[src/rtl/ram_access_ctrl_pkg.sv]
// Shared types and default widths for the RAM access controller.
package ram_ctrl_pkg;

   localparam int unsigned DEF_ADDR_W = 5;
   localparam int unsigned DEF_DATA_W = 8;

   typedef enum logic [1:0] {
      IDLE,
      WRITE,
      READ,
      DRAIN
   } state_e;

   // Tag travelling alongside each issued read address until its data returns.
   typedef struct packed {
      logic                  valid;
      logic [DEF_ADDR_W-1:0] addr;
      logic                  last;
   } rsp_tag_t;

endpackage

[src/rtl/ram_access_ctrl_if.sv]
// Request, response and RAM-port signals of the RAM access controller.
interface ram_access_ctrl_if #(
   parameter int unsigned ADDR_W = 5,
   parameter int unsigned DATA_W = 8
);
   logic              req_valid;
   logic              req_ready;
   logic              req_write;
   logic [ADDR_W-1:0] req_addr;
   logic [ADDR_W-1:0] req_len;
   logic [DATA_W-1:0] req_wdata;

   logic              rsp_valid;
   logic [ADDR_W-1:0] rsp_addr;
   logic [DATA_W-1:0] rsp_data;
   logic              rsp_last;

   logic [ADDR_W-1:0] ram_address;
   logic [DATA_W-1:0] ram_data;
   logic              ram_wren;
   logic [DATA_W-1:0] ram_q;

   // Controller view.
   modport slave (
      input  req_valid, req_write, req_addr, req_len, req_wdata, ram_q,
      output req_ready, rsp_valid, rsp_addr, rsp_data, rsp_last,
             ram_address, ram_data, ram_wren
   );

   // Requester / RAM view.
   modport master (
      output req_valid, req_write, req_addr, req_len, req_wdata, ram_q,
      input  req_ready, rsp_valid, rsp_addr, rsp_data, rsp_last,
             ram_address, ram_data, ram_wren
   );
endinterface

[src/rtl/ram_access_ctrl_rd_tag_pipe.sv]
// Delays read tags by the RAM read latency so they line up with ram_q.
module rd_tag_pipe
   import ram_ctrl_pkg::*;
#(
   parameter int unsigned RD_LAT = 1
) (
   input  logic     clock,
   input  logic     resetn,
   input  rsp_tag_t tag_i,
   output rsp_tag_t tag_o
);

   rsp_tag_t stage_q [RD_LAT];
   rsp_tag_t stage_d [RD_LAT];

   // Shift one stage per cycle.
   always_comb begin
      stage_d[0] = tag_i;
      for (int i = 1; i < int'(RD_LAT); i++) begin
         stage_d[i] = stage_q[i-1];
      end
   end

   // Reset drops every in-flight tag so an aborted burst produces no beats.
   always_ff @(posedge clock or negedge resetn) begin
      if (!resetn) begin
         for (int i = 0; i < int'(RD_LAT); i++) begin
            stage_q[i] <= '0;
         end
      end else begin
         stage_q <= stage_d;
      end
   end

   assign tag_o = stage_q[RD_LAT-1];

endmodule

[src/rtl/ram_access_ctrl.sv]
// Initiator for a single-port synchronous RAM: single-word writes and
// wrapping burst reads of 1..32 words, returned as a tagged response stream.
module ram_access_ctrl
   import ram_ctrl_pkg::*;
#(
   parameter int unsigned ADDR_W = DEF_ADDR_W,
   parameter int unsigned DATA_W = DEF_DATA_W,
   parameter int unsigned RD_LAT = 1
) (
   input logic               clock,
   input logic               resetn,
   ram_access_ctrl_if.slave  bus
);

   localparam logic [ADDR_W-1:0] AddrOne = ADDR_W'(1);
   localparam logic [ADDR_W:0]   CntOne  = (ADDR_W+1)'(1);

   state_e            state_q, state_d;
   logic              req_ready_q, req_ready_d;
   logic [ADDR_W-1:0] ram_address_q, ram_address_d;
   logic [DATA_W-1:0] ram_data_q, ram_data_d;
   logic              ram_wren_q, ram_wren_d;
   logic [ADDR_W:0]   iss_left_q, iss_left_d;   // addresses still to issue
   rsp_tag_t          iss_tag_q, iss_tag_d;
   logic              rsp_valid_q, rsp_valid_d;
   logic [ADDR_W-1:0] rsp_addr_q, rsp_addr_d;
   logic [DATA_W-1:0] rsp_data_q, rsp_data_d;
   logic              rsp_last_q, rsp_last_d;
   rsp_tag_t          tag_out;

   rd_tag_pipe #(
      .RD_LAT (RD_LAT)
   ) u_rd_tag_pipe (
      .clock  (clock),
      .resetn (resetn),
      .tag_i  (iss_tag_q),
      .tag_o  (tag_out)
   );

   // Next-state for the FSM, RAM port and response stage.
   always_comb begin
      state_d       = state_q;
      req_ready_d   = req_ready_q;
      ram_address_d = ram_address_q;
      ram_data_d    = ram_data_q;
      ram_wren_d    = 1'b0;
      iss_left_d    = iss_left_q;
      iss_tag_d     = '0;

      // Response register: data/addr hold when no beat is returned.
      rsp_valid_d = tag_out.valid;
      rsp_last_d  = tag_out.valid & tag_out.last;
      rsp_addr_d  = rsp_addr_q;
      rsp_data_d  = rsp_data_q;
      if (tag_out.valid) begin
         rsp_addr_d = tag_out.addr;
         rsp_data_d = bus.ram_q;
      end

      unique case (state_q)
         IDLE: begin
            req_ready_d = 1'b1;
            if (bus.req_valid && req_ready_q) begin
               req_ready_d   = 1'b0;
               ram_address_d = bus.req_addr;
               if (bus.req_write) begin
                  ram_data_d = bus.req_wdata;
                  ram_wren_d = 1'b1;
                  state_d    = WRITE;
               end else begin
                  // First address goes out now; req_len more remain.
                  iss_left_d      = {1'b0, bus.req_len};
                  iss_tag_d.valid = 1'b1;
                  iss_tag_d.addr  = bus.req_addr;
                  iss_tag_d.last  = (bus.req_len == '0);
                  state_d         = READ;
               end
            end
         end
         WRITE: begin
            state_d     = IDLE;
            req_ready_d = 1'b1;
         end
         READ: begin
            if (iss_left_q == '0) begin
               state_d = DRAIN;
            end else begin
               ram_address_d   = ram_address_q + AddrOne;
               iss_left_d      = iss_left_q - CntOne;
               iss_tag_d.valid = 1'b1;
               iss_tag_d.addr  = ram_address_q + AddrOne;
               iss_tag_d.last  = (iss_left_q == CntOne);
            end
         end
         DRAIN: begin
            if (rsp_valid_q && rsp_last_q) begin
               state_d     = IDLE;
               req_ready_d = 1'b1;
            end
         end
         default: state_d = IDLE;
      endcase
   end

   // State and registered outputs; reset clears everything including ready.
   always_ff @(posedge clock or negedge resetn) begin
      if (!resetn) begin
         state_q       <= IDLE;
         req_ready_q   <= 1'b0;
         ram_address_q <= '0;
         ram_data_q    <= '0;
         ram_wren_q    <= 1'b0;
         iss_left_q    <= '0;
         iss_tag_q     <= '0;
         rsp_valid_q   <= 1'b0;
         rsp_addr_q    <= '0;
         rsp_data_q    <= '0;
         rsp_last_q    <= 1'b0;
      end else begin
         state_q       <= state_d;
         req_ready_q   <= req_ready_d;
         ram_address_q <= ram_address_d;
         ram_data_q    <= ram_data_d;
         ram_wren_q    <= ram_wren_d;
         iss_left_q    <= iss_left_d;
         iss_tag_q     <= iss_tag_d;
         rsp_valid_q   <= rsp_valid_d;
         rsp_addr_q    <= rsp_addr_d;
         rsp_data_q    <= rsp_data_d;
         rsp_last_q    <= rsp_last_d;
      end
   end

   assign bus.req_ready   = req_ready_q;
   assign bus.ram_address = ram_address_q;
   assign bus.ram_data    = ram_data_q;
   assign bus.ram_wren    = ram_wren_q;
   assign bus.rsp_valid   = rsp_valid_q;
   assign bus.rsp_addr    = rsp_addr_q;
   assign bus.rsp_data    = rsp_data_q;
   assign bus.rsp_last    = rsp_last_q;

endmodule

[src/flat_wrapper.sv]
// flat-port wrapper written by rule: the top's interface ports become plain ports
module ram_access_ctrl_flat import ram_ctrl_pkg::*;
#(
   parameter int unsigned ADDR_W = DEF_ADDR_W,
   parameter int unsigned DATA_W = DEF_DATA_W,
   parameter int unsigned RD_LAT = 1
)
  (clock, resetn, bus_req_valid, bus_req_write, bus_req_addr, bus_req_len, bus_req_wdata, bus_ram_q, bus_req_ready, bus_rsp_valid, bus_rsp_addr, bus_rsp_data, bus_rsp_last, bus_ram_address, bus_ram_data, bus_ram_wren);
  ram_access_ctrl_if #(.ADDR_W(ADDR_W), .DATA_W(DATA_W)) bus_i ();
  input logic clock;
  input logic resetn;
  input wire logic [$bits(bus_i.req_valid)-1:0] bus_req_valid;
  input wire logic [$bits(bus_i.req_write)-1:0] bus_req_write;
  input wire logic [$bits(bus_i.req_addr)-1:0] bus_req_addr;
  input wire logic [$bits(bus_i.req_len)-1:0] bus_req_len;
  input wire logic [$bits(bus_i.req_wdata)-1:0] bus_req_wdata;
  input wire logic [$bits(bus_i.ram_q)-1:0] bus_ram_q;
  output wire logic [$bits(bus_i.req_ready)-1:0] bus_req_ready;
  output wire logic [$bits(bus_i.rsp_valid)-1:0] bus_rsp_valid;
  output wire logic [$bits(bus_i.rsp_addr)-1:0] bus_rsp_addr;
  output wire logic [$bits(bus_i.rsp_data)-1:0] bus_rsp_data;
  output wire logic [$bits(bus_i.rsp_last)-1:0] bus_rsp_last;
  output wire logic [$bits(bus_i.ram_address)-1:0] bus_ram_address;
  output wire logic [$bits(bus_i.ram_data)-1:0] bus_ram_data;
  output wire logic [$bits(bus_i.ram_wren)-1:0] bus_ram_wren;
  assign bus_i.req_valid = bus_req_valid;
  assign bus_i.req_write = bus_req_write;
  assign bus_i.req_addr = bus_req_addr;
  assign bus_i.req_len = bus_req_len;
  assign bus_i.req_wdata = bus_req_wdata;
  assign bus_i.ram_q = bus_ram_q;
  assign bus_req_ready = bus_i.req_ready;
  assign bus_rsp_valid = bus_i.rsp_valid;
  assign bus_rsp_addr = bus_i.rsp_addr;
  assign bus_rsp_data = bus_i.rsp_data;
  assign bus_rsp_last = bus_i.rsp_last;
  assign bus_ram_address = bus_i.ram_address;
  assign bus_ram_data = bus_i.ram_data;
  assign bus_ram_wren = bus_i.ram_wren;
  ram_access_ctrl #(.ADDR_W(ADDR_W), .DATA_W(DATA_W), .RD_LAT(RD_LAT)) u_core (.clock(clock), .resetn(resetn), .bus(bus_i));
endmodule
[config.mk]
export PLATFORM = asap7
export DESIGN_NAME = ram_access_ctrl_flat
export DESIGN_NICKNAME = d
export VERILOG_FILES = /design/src/rtl/ram_access_ctrl_pkg.sv /design/src/rtl/ram_access_ctrl_if.sv /design/src/rtl/ram_access_ctrl_rd_tag_pipe.sv /design/src/rtl/ram_access_ctrl.sv /design/src/flat_wrapper.sv
export SDC_FILE = /design/constraint.sdc
export NUM_CORES = 1
export LEC_CHECK = 0
export ABC_CLOCK_PERIOD_IN_PS = 580
export BUFFER_PORTS_ARGS = -buffer_cell BUFx4_ASAP7_75t_R
export CAP_MARGIN = 20
export CORE_MARGIN = 1
export CORE_UTILIZATION = 46
export CORNER = WC
export DETAILED_ROUTE_END_ITERATION = 16
export GPL_TIMING_DRIVEN = 1
export PLACE_DENSITY = 0.81
export SLEW_MARGIN = 40
export SYNTH_ARGS = -nofsm -noshare
export SYNTH_HDL_FRONTEND = slang
export SYNTH_HIERARCHICAL = 1
export SYNTH_MINIMUM_KEEP_SIZE = 0
export SYNTH_SLANG_ARGS = --single-unit
[constraint.sdc]
# times in ps, capacitances in fF
create_clock -name clock -period 580 [get_ports clock]
set_input_delay 58 -clock clock [delete_from_list [all_inputs] [get_ports clock]]
set_output_delay 58 -clock clock [all_outputs]
set_load 5 [all_outputs]
==> flow_summary.ini, run 1 <==
[run]
maxCapViolCount = 0

[global_routing]
grt_max_degree = 53
grt_pass1_wl_um = 1090
grt_overflow = 0
grt_pass1_vias = 2437
grt_util_all_layers = 0.0668

[timing]
fmax_mhz = 2340
finalMaxSlewViolations = 0
max_slew_margin = 0.516
final-hold-violation-count = 0
fin_crit_ps = 428
worst_pin_slew_ps = 155
setup_tns_ps = 0
rsz0062_at_grt = no
finalCritPeriodShare = 0.738
finClkSkew_ps = 9.62
setup_viol = 0

[detailed_routing]
ant_nets = 0
dr.pass1.iters = 4
wl_per_cell_um = 1.49
vias = 2722
dr.first_iter.drc_count = 72
drc = 0
drt-total-wl_um = 667
avgViaCountPerCell = 6.08

[power_and_ir_drop]
clock_power_share = 0.073
power_switching_uw = 188
p_sw_frac = 0.412
p_leak_uw = 0.457
power_frac_comb = 0.557
powerDensity_nw_per_um2 = 9300
ir_worst_vdd_v = 0.00251
intPower_uw = 269
sequentialPowerShare = 0.371

[synth]
synth_commonest_cells = 52 x DFFASRHQNx1, 52 x INVx1, 21 x AO21x1
ys.flop_type = DFFASRHQNx1
netlist_area_sq_um = 37.8
yosysWarnings = 34
postSynthCellCount = 258
ys_ff_latch = 52
synth.top_cells.by_area = DFFASRHQNx1 52%, INVx1 6.0%, AO21x1 4.9%
yosysSeqAreaShare = 0.521
async_reset_ff_frac = 1.00
avgSynthCellArea_sq_um = 0.147
synth_top_area_frac = 0.521
yosysUniqueCellTypes = 39
synth_largest_area_cell = DFFASRHQNx1

[clock_network]
clock-root-buffer = BUFx2
cts_buffers = 5
htreeDepth = 2
cts_resized = 0
postCtsSetupBuffers = 0
clk_latency_ps = 85
cts.sinks = 52
cts_tree = done
clk_pin_slew_ps = 67
cts_buffer_depth = 2

[floorplan]
start_util = 0.471
die_area_sq_um = 122
io_pins = 60
core_area_sq_um = 80.4
fp.dieW_um = 11.1
rows = 33
die_y_um = 11.1

[worst_setup_path]
critPathKind = reg -> reg
worstPathArrival_ps = 490
reg2reg_depth = 4
rrSetupSlack_ps = 152
endpoint_kind = flop
reg2reg_from = u_core/state_q[1]$_DFFE_PN0P_
r2r_end = u_core/bus.ram_data[7]$_DFFE_PN0P_
start_kind = flop
crit_fanout = 10
required_ps = 642

[cells_and_area]
final_area_sq_um = 49.2
diodes = 0
drive_gt1_frac = 0.343
final_nets = 412
area_delta_synth_final_pct = 30.2

[place]
gp_routability_congestion = 0.548
portBuffers = 59
dp_hpwl_um = 478
post_dp_cell_area_sq_um = 46.6

[worst_hold_path]
hold_path_end = u_core/iss_tag_q[2]$_DFF_PN0_
hold_path.class = in -> reg
hold_start = bus_req_addr[1]
hold_depth = 2

[status]
status = finished, final reports clean
## power by group through the flow
stage	clock, uW	combinational (uW)	sequential [uW]
floorplan	0	214	163
global placement	0	244	174
detailed placement	0	247	174
CTS	34.1	249	172
global route	36.2	266	172
finish	33.2	255	169
## cells in the final DEF (no fill, tap or decap), drive strengths merged, types with 7 or more instances in the layout
cell type / count
OR4: 8
AO21: 21
OA21: 7
TIEHI: 52
INV: 64
DFFASRHQN: 52
NOR2: 18
AO32: 9
BUF: 90
AND3: 10
## metal layers
metal	GRT usage	routed length, um	up-vias
M7	0	0	-
M6	0	0	0
M5	0.0212	21	0
M4	0.0289	93	26
M3	0.126	315	231
M2	0.154	236	1429
M1	-	-	1036
## state kept, by name, indices dropped and copies added, names as in the netlist, 2 cells and up
register	count
u_core/state_q	2
u_core/iss_tag_q	7
u_core/u_rd_tag_pipe/tag_o	7
u_core/bus.rsp_addr	5
u_core/iss_left_q	6
u_core/bus.ram_data	8
u_core/bus.ram_address	5
u_core/bus.rsp_data	8
## cells by family (layout without fill, tap and decap cells)
family | count (synthesis) | count (layout) | share of synthesized area
DFF | 52 | 52 | 0.521
buffers and inverters | 80 | 154 | 0.121
AOI/OAI and AO/OA | 58 | 58 | 0.172
xor gates and xnor gates | 3 | 3 | 0.0127
other | 2 | 52 | 0.00231
and+or+nand+nor | 63 | 63 | 0.170
## what timing repair did
item / CTS / global route
endpoints found under the setup margin: 0 / 0
hold buffers: 13 / 6
hold endpoints to repair: 23 / 11
## how the worst max path moves through the flow
stage	start	endpoint	slack, ps	depth (start not counted)
2_1_floorplan	u_core/bus.req_ready$_DFFE_PN0P_	u_core/state_q[0]$_DFFE_PN0P_	213	5
3_3_place_gp	u_core/state_q[0]$_DFFE_PN0P_	u_core/state_q[0]$_DFFE_PN0P_	146	2
3_5_place_dp	u_core/state_q[0]$_DFFE_PN0P_	u_core/bus.ram_data[7]$_DFFE_PN0P_	144	4
4_1_cts	u_core/state_q[0]$_DFFE_PN0P_	u_core/bus.ram_data[7]$_DFFE_PN0P_	135	4
5_1_grt	u_core/state_q[1]$_DFFE_PN0P_	u_core/bus.ram_data[7]$_DFFE_PN0P_	138	4
6_report	u_core/state_q[1]$_DFFE_PN0P_	u_core/bus.ram_data[7]$_DFFE_PN0P_	152	4
## area by class of cell
| type | instances | area [sq um] |
|---|---|---|
| timing repair buffer | 85 | 8.35 |
| clock buffer | 5 | 0.365 |
| tie | 52 | 2.27 |
| inverter | 62 | 3.02 |
| tap | 66 | 1.92 |
| clock inverter | 2 | 0.146 |
| multi-input combinational | 124 | 13.4 |
| fill | 399 | 31.1 |
| sequential | 52 | 19.7 |
## worst max-delay path: stages, from the launching register on
cell and delay [ps]:
DFFASRHQNx1 163, AND5x1 111, BUFx3 55, BUFx3 42, AO21x1 32
## metrics by stage
step / total power, uW / hold slack, ps / instances / setup slack [ps] / utilization
after floorplan: 377 / 29.8 / 308 / 213 / -
after global placement: 417 / 67.2 / 416 / 146 / 0.578
after detailed placement: 422 / 67.7 / 418 / 144 / 0.580
after CTS: 455 / 0.0597 / 438 / 135 / 0.598
after global routing: 474 / 0.287 / 448 / 138 / 0.612
final: 457 / 5.90 / 448 / 152 / 0.612
(Power assumes the default switching activity.)
==> inputs of run 2 (changes only) <==
- ABC_AREA: not set -> 1
- ABC_CLOCK_PERIOD_IN_PS: 580 -> 380
- PLACE_DENSITY: 0.81 -> 0.83
- clock period: 580 -> 380 ps (I/O delays scaled with it)
==> flow_summary.ini, run 2 <==
[worst_setup_path]
reg2reg_from = u_core/iss_left_q[1]$_DFFE_PN0P_
start_kind = flop
reg2reg_depth = 6
critical_path.most_common_cell = AOI21x1
critPathSlowestCell = DFFASRHQNx1
worstPathCellList = NAND2x2 -> NOR2x1 -> AOI21x1 -> BUFx2 -> NOR3x1 -> AOI21x1
crit_fanout = 4
worstPathArrival_ps = 435
critPathMaxStageDelay_ps = 134
required_ps = 442
r2r_end = u_core/bus.ram_address[4]$_DFFE_PN0P_
critPathKind = reg -> reg
rrSetupSlack_ps = 7
endpoint_kind = flop

[synth]
ys.flop_type = DFFASRHQNx1
synth_largest_area_cell = DFFASRHQNx1
yosysMostFrequentCell = DFFASRHQNx1
avgSynthCellArea_sq_um = 0.148
yosysWarnings = 34
async_reset_ff_frac = 1.00
synth.top_cells.by_area = DFFASRHQNx1 50%, OAI21x1 7.5%, NOR2x1 6.9%
ys_ff_latch = 52
netlist_area_sq_um = 39.1
synth_top_area_frac = 0.504
yosysUniqueCellTypes = 28
postSynthCellCount = 265
synth_commonest_cells = 52 x DFFASRHQNx1, 46 x INVx1, 31 x NOR2x1
yosysSeqAreaShare = 0.504

[timing]
setup_viol = 0
finClkSkew_ps = 11.8
setup_tns_ps = 0
worst_pin_slew_ps = 126
final-hold-violation-count = 0
worst_hold_slack_ps = 4.61
finalCritPeriodShare = 0.982
max_slew_margin = 0.605
fin_ws_ps = 6.69
finalMaxSlewViolations = 0
rsz0062_at_grt = no
fin_crit_ps = 373
fmax_mhz = 2680

[floorplan]
die_area_sq_um = 126
fp.dieW_um = 11.2
io_pins = 60
core_area_sq_um = 81.8
die_y_um = 11.2
rows = 33
start_util = 0.478

[cells_and_area]
multi_input_area_sq_um = 16.1
diodes = 0
drive_gt1_frac = 0.396
area_delta_synth_final_pct = 41.7
regArea_sq_um = 19.7
final_common_cell = BUFx2
final_util = 0.678
fillers = 432
final_nets = 483
layout_common_cells = 78 x BUFx2, 59 x BUFx4, 52 x DFFASRHQNx1, 52 x TIEHIx1, 46 x INVx1

[detailed_routing]
vias = 2877
dr.pass1.iters = 3
wl_per_cell_um = 1.45
avgViaCountPerCell = 5.53
dr.first_iter.drc_count = 47
ant_nets = 0
drt-total-wl_um = 753
drc = 0

[clock_network]
clk_pin_slew_ps = 83
cts_buffers = 5
cts_buffer_depth = 2
clk_latency_ps = 91
cts_tree = done
cts.sinks = 52
clock-root-buffer = BUFx2
htreeDepth = 2

[place]
gp_routability_congestion = 0.507
dp_hpwl_um = 528
pre_cts_ws_ps = 15.0
portBuffers = 59

[worst_hold_path]
hold_start = bus_req_len[2]
hold_path.class = in -> reg
hold_path_end = u_core/iss_left_q[2]$_DFFE_PN0P_
hold_depth = 5

[global_routing]
grt_pass1_vias = 2791
grt_util_all_layers = 0.0751
grt_max_degree = 45
grt_pass1_wl_um = 1230
grt_overflow = 0

[status]
status = finished, final reports clean

[power_and_ir_drop]
powerDensity_nw_per_um2 = 3150
p_leak_uw = 0.656
ir_worst_vdd_v = 0.00147

[run]
maxCapViolCount = 0
==> run 2: cell types whose count changed in the layout (fill, tap and decap cells not counted), moves of 7 or more <==
cell / previous run / this run
BUFx2: 25 / 78
NOR2x1: 18 / 31
NAND2x1: 5 / 15
OAI21x1: 3 / 25
OR4x1: 8 / 1
AND3x1: 9 / 2
AO32x1: 9 / 0
==> run 2: layout make-up <==
class | instances | share of cell area
Clock inverter | 3 | 0.00973
Sequential cell | 52 | 0.356
Tap cell | 66 | 0.0347
Inverter | 55 | 0.0484
Multi-Input combinational cell | 151 | 0.291
Clock buffer | 5 | 0.00657
Timing Repair Buffer | 136 | 0.213
Tie cell | 52 | 0.0410
==> run 2: worst max-delay path by stage <==
| stage | from | to | slack [ps] | depth (start not counted) |
|---|---|---|---|---|
| finish | u_core/iss_left_q[1]$_DFFE_PN0P_ | u_core/bus.ram_address[4]$_DFFE_PN0P_ | 7 | 6 |
| global route | u_core/bus.ram_address[0]$_DFFE_PN0P_ | bus_ram_address[0] | 0.2 | 2 |
| CTS | u_core/state_q[0]$_DFFE_PN0P_ | u_core/bus.ram_address[4]$_DFFE_PN0P_ | 3 | 6 |
| detailed placement | u_core/state_q[0]$_DFFE_PN0P_ | u_core/iss_left_q[1]$_DFFE_PN0P_ | 15 | 7 |
| global placement | u_core/state_q[0]$_DFFE_PN0P_ | u_core/iss_left_q[2]$_DFFE_PN0P_ | 20 | 7 |
| floorplan | u_core/state_q[0]$_DFFE_PN0P_ | u_core/bus.ram_data[6]$_DFFE_PN0P_ | -5 | 6 |
==> run 2: logic make-up (layout without fill, tap and decap cells) <==
family / count (synthesis) / count (layout) / synth area share
AOI/OAI and AO/OA: 67 / 67 / 0.181
buffers and inverters: 61 / 199 / 0.0850
and+or+nand+nor: 80 / 81 / 0.215
xor gates and xnor gates: 3 / 3 / 0.0123
other: 2 / 52 / 0.00224
DFF: 52 / 52 / 0.504
==> run 2: critical path: cells and delay by family, from the launching register on <==
family	cells	cell delay [ps]
DFF	1	134
and+or+nand+nor	3	104
buffers and inverters	1	48
AOI/OAI and AO/OA	2	56
==> run 2: layer usage <==
| layer | global-route usage | routed length [um] | up-vias |
|---|---|---|---|
| M1 | - | - | 1142 |
| M7 | 0 | 0 | - |
| M3 | 0.163 | 386 | 157 |
| M6 | 0 | 0 | 0 |
| M5 | 0.0184 | 19 | 0 |
| M2 | 0.160 | 270 | 1560 |
| M4 | 0.0239 | 77 | 18 |
==> run 2: metrics by stage <==
stage | cells | total power [uW] | instance area (sq um)
3_3_place_gp | 449 | 109 | 49.8
2_1_floorplan | 315 | 98.0 | 41.4
4_1_cts | 503 | 175 | 54.2
3_5_place_dp | 449 | 109 | 49.8
6_report | 520 | 175 | 55.4
5_1_grt | 520 | 181 | 55.4
==> run 2: timing repair <==
action,in CTS,in global routing
pin swaps,0,2
endpoints found under the setup margin,1,12
setup buffers,1,10
endpoints found under the hold margin,79,6
gates cloned,0,1
hold buffers,45,6
==> run 2: power by group <==
group          internal (uW)  total, uW  switching (uW)
Clock                   15.9       60.6            44.7
Combinational           14.6       28.2            13.0
Sequential              85.1       85.9           0.685
Total                    116        175            58.4
==> inputs of run 3 (changes only) <==
--- a/config.mk
+++ b/config.mk
@@ -17,2 +17,3 @@
 export PLACE_DENSITY = 0.83
+export SETUP_SLACK_MARGIN = 10.0
 export SLEW_MARGIN = 40
--- a/constraint.sdc
+++ b/constraint.sdc
@@ -4,2 +4,2 @@
 set_output_delay 38 -clock clock [all_outputs]
-set_load 5 [all_outputs]
+set_load 2 [all_outputs]
==> flow_summary.ini, run 3 (same netlist as run 2, synthesis figures left out) <==
[detailed_routing]
wl_per_cell_um = 1.45
dr.pass1.iters = 2
drc = 0
dr.first_iter.drc_count = 67
vias = 2838
avgViaCountPerCell = 5.56
drt-total-wl_um = 741
ant_nets = 0

[worst_setup_path]
critPathKind = reg -> reg
crit_fanout = 8
worstPathArrival_ps = 427
endpoint_kind = flop
required_ps = 443
start_kind = flop

[floorplan]
io_pins = 60
fp.dieW_um = 11.2
start_util = 0.478
rows = 33
die_area_sq_um = 126
die_y_um = 11.2
core_area_sq_um = 81.8

[timing]
max_slew_margin = 0.624
fmax_mhz = 2740
finalMaxSlewViolations = 0
finalCritPeriodShare = 0.959
setup_viol = 0
worst_pin_slew_ps = 120
final-hold-violation-count = 0
finClkSkew_ps = 10.7
rsz0062_at_grt = yes
fin_crit_ps = 365

[clock_network]
clk_latency_ps = 88
cts_tree = done
cts_buffer_depth = 2
cts_buffers = 5
htreeDepth = 2
cts.sinks = 52
clk_pin_slew_ps = 78
clock-root-buffer = BUFx2

[global_routing]
grt_pass1_wl_um = 1200
grt_overflow = 0
grt_util_all_layers = 0.0728
grt_max_degree = 43
grt_pass1_vias = 2627

[cells_and_area]
final_common_cell = BUFx2
final_nets = 473
diodes = 0
multi_input_area_sq_um = 16.1
drive_gt1_frac = 0.383
final_util = 0.670
area_delta_synth_final_pct = 40.1
regArea_sq_um = 19.7
fillers = 382
layout_common_cells = 66 x BUFx2, 59 x BUFx4, 52 x DFFASRHQNx1, 52 x TIEHIx1, 46 x INVx1

[power_and_ir_drop]
ir_worst_vdd_v = 0.00152
p_leak_uw = 0.647
power.total_uw = 172
powerDensity_nw_per_um2 = 3140

[place]
dp_hpwl_um = 509
gp_routability_congestion = 0.521
portBuffers = 59

[worst_hold_path]
hold_path.class = in -> reg

[status]
status = finished, final reports clean

[run]
maxCapViolCount = 0
## run 3: cell types whose count changed in the layout (fill, tap and decap cells not counted), sizes merged
cell / before / now
BUF: 141 / 131
## run 3: final cells by class
class                      count  area share
timing repair buffer         126       0.204
tie                           52      0.0415
clock inverter                 3     0.00984
inverter                      55      0.0489
multi-input combinational    151       0.294
tap                           66      0.0351
clock buffer                   5     0.00665
sequential                    52       0.360
## run 3: timing repair
| action | in CTS | in global routing |
|---|---|---|
| setup buffers | 2 | 6 |
| cloned | 0 | 1 |
| setup endpoints to repair | 3 | 16 |
| pin swaps | 0 | 5 |
| hold endpoints to repair | 79 | 7 |
| hold buffers | 40 | 7 |
## run 3: per-stage QoR
step	cells	setup slack [ps]	setup TNS (ps)	cell area, sq um	hold WS, ps
after global routing	510	5.03	0	54.8	0.243
after floorplan	315	-4.78	-4.78	41.4	9.75
after CTS	496	9.43	0	53.7	0.0184
final	510	15.4	0	54.8	4.76
after global placement	446	29.6	0	49.6	67.2
after detailed placement	446	24.0	0	49.6	67.6
## run 3: worst max-delay path, stage by stage, from the launching register on
cell	delay [ps]
DFFASRHQNx1	115
INVx3	25
AND2x4	35
NAND2x2	35
NOR2x2	31
BUFx2	51
AO22x1	46
## run 3: final timing paths
check | from | endpoint | slack, ps | cells past startpoint
hold / removal | bus_req_len[3] | u_core/iss_left_q[3]$_DFFE_PN0P_ | 5 | 4
hold reg to reg | u_core/iss_tag_q[6]$_DFF_PN0_ | u_core/u_rd_tag_pipe/tag_o[6]$_DFF_PN0_ | 55 | 1
max in group asynchronous | resetn | u_core/u_rd_tag_pipe/tag_o[0]$_DFF_PN0_ | 266 | 5
setup reg to reg | u_core/bus.req_ready$_DFFE_PN0P_ | u_core/iss_tag_q[4]$_DFF_PN0_ | 15 | 6
min in group asynchronous | resetn | u_core/bus.ram_data[2]$_DFFE_PN0P_ | 6 | 4
setup / recovery | u_core/bus.req_ready$_DFFE_PN0P_ | u_core/iss_tag_q[4]$_DFF_PN0_ | 15 | 6
## run 3: layer usage
metal	routed length [um]	part of all wire	global-route usage
M2	262	0.35	0.158
M6	0	0	0
M5	20	0.027	0.0194
M3	371	0.50	0.152
M4	86	0.12	0.0255
M7	0	0	0
## run 3: power by group
group,total (uW),switching (uW),leakage [uW],internal [uW]
clock,59.7,43.9,0.0103,15.9
combinational,26.5,11.8,0.519,14.2
sequential,85.9,0.693,0.118,85.1
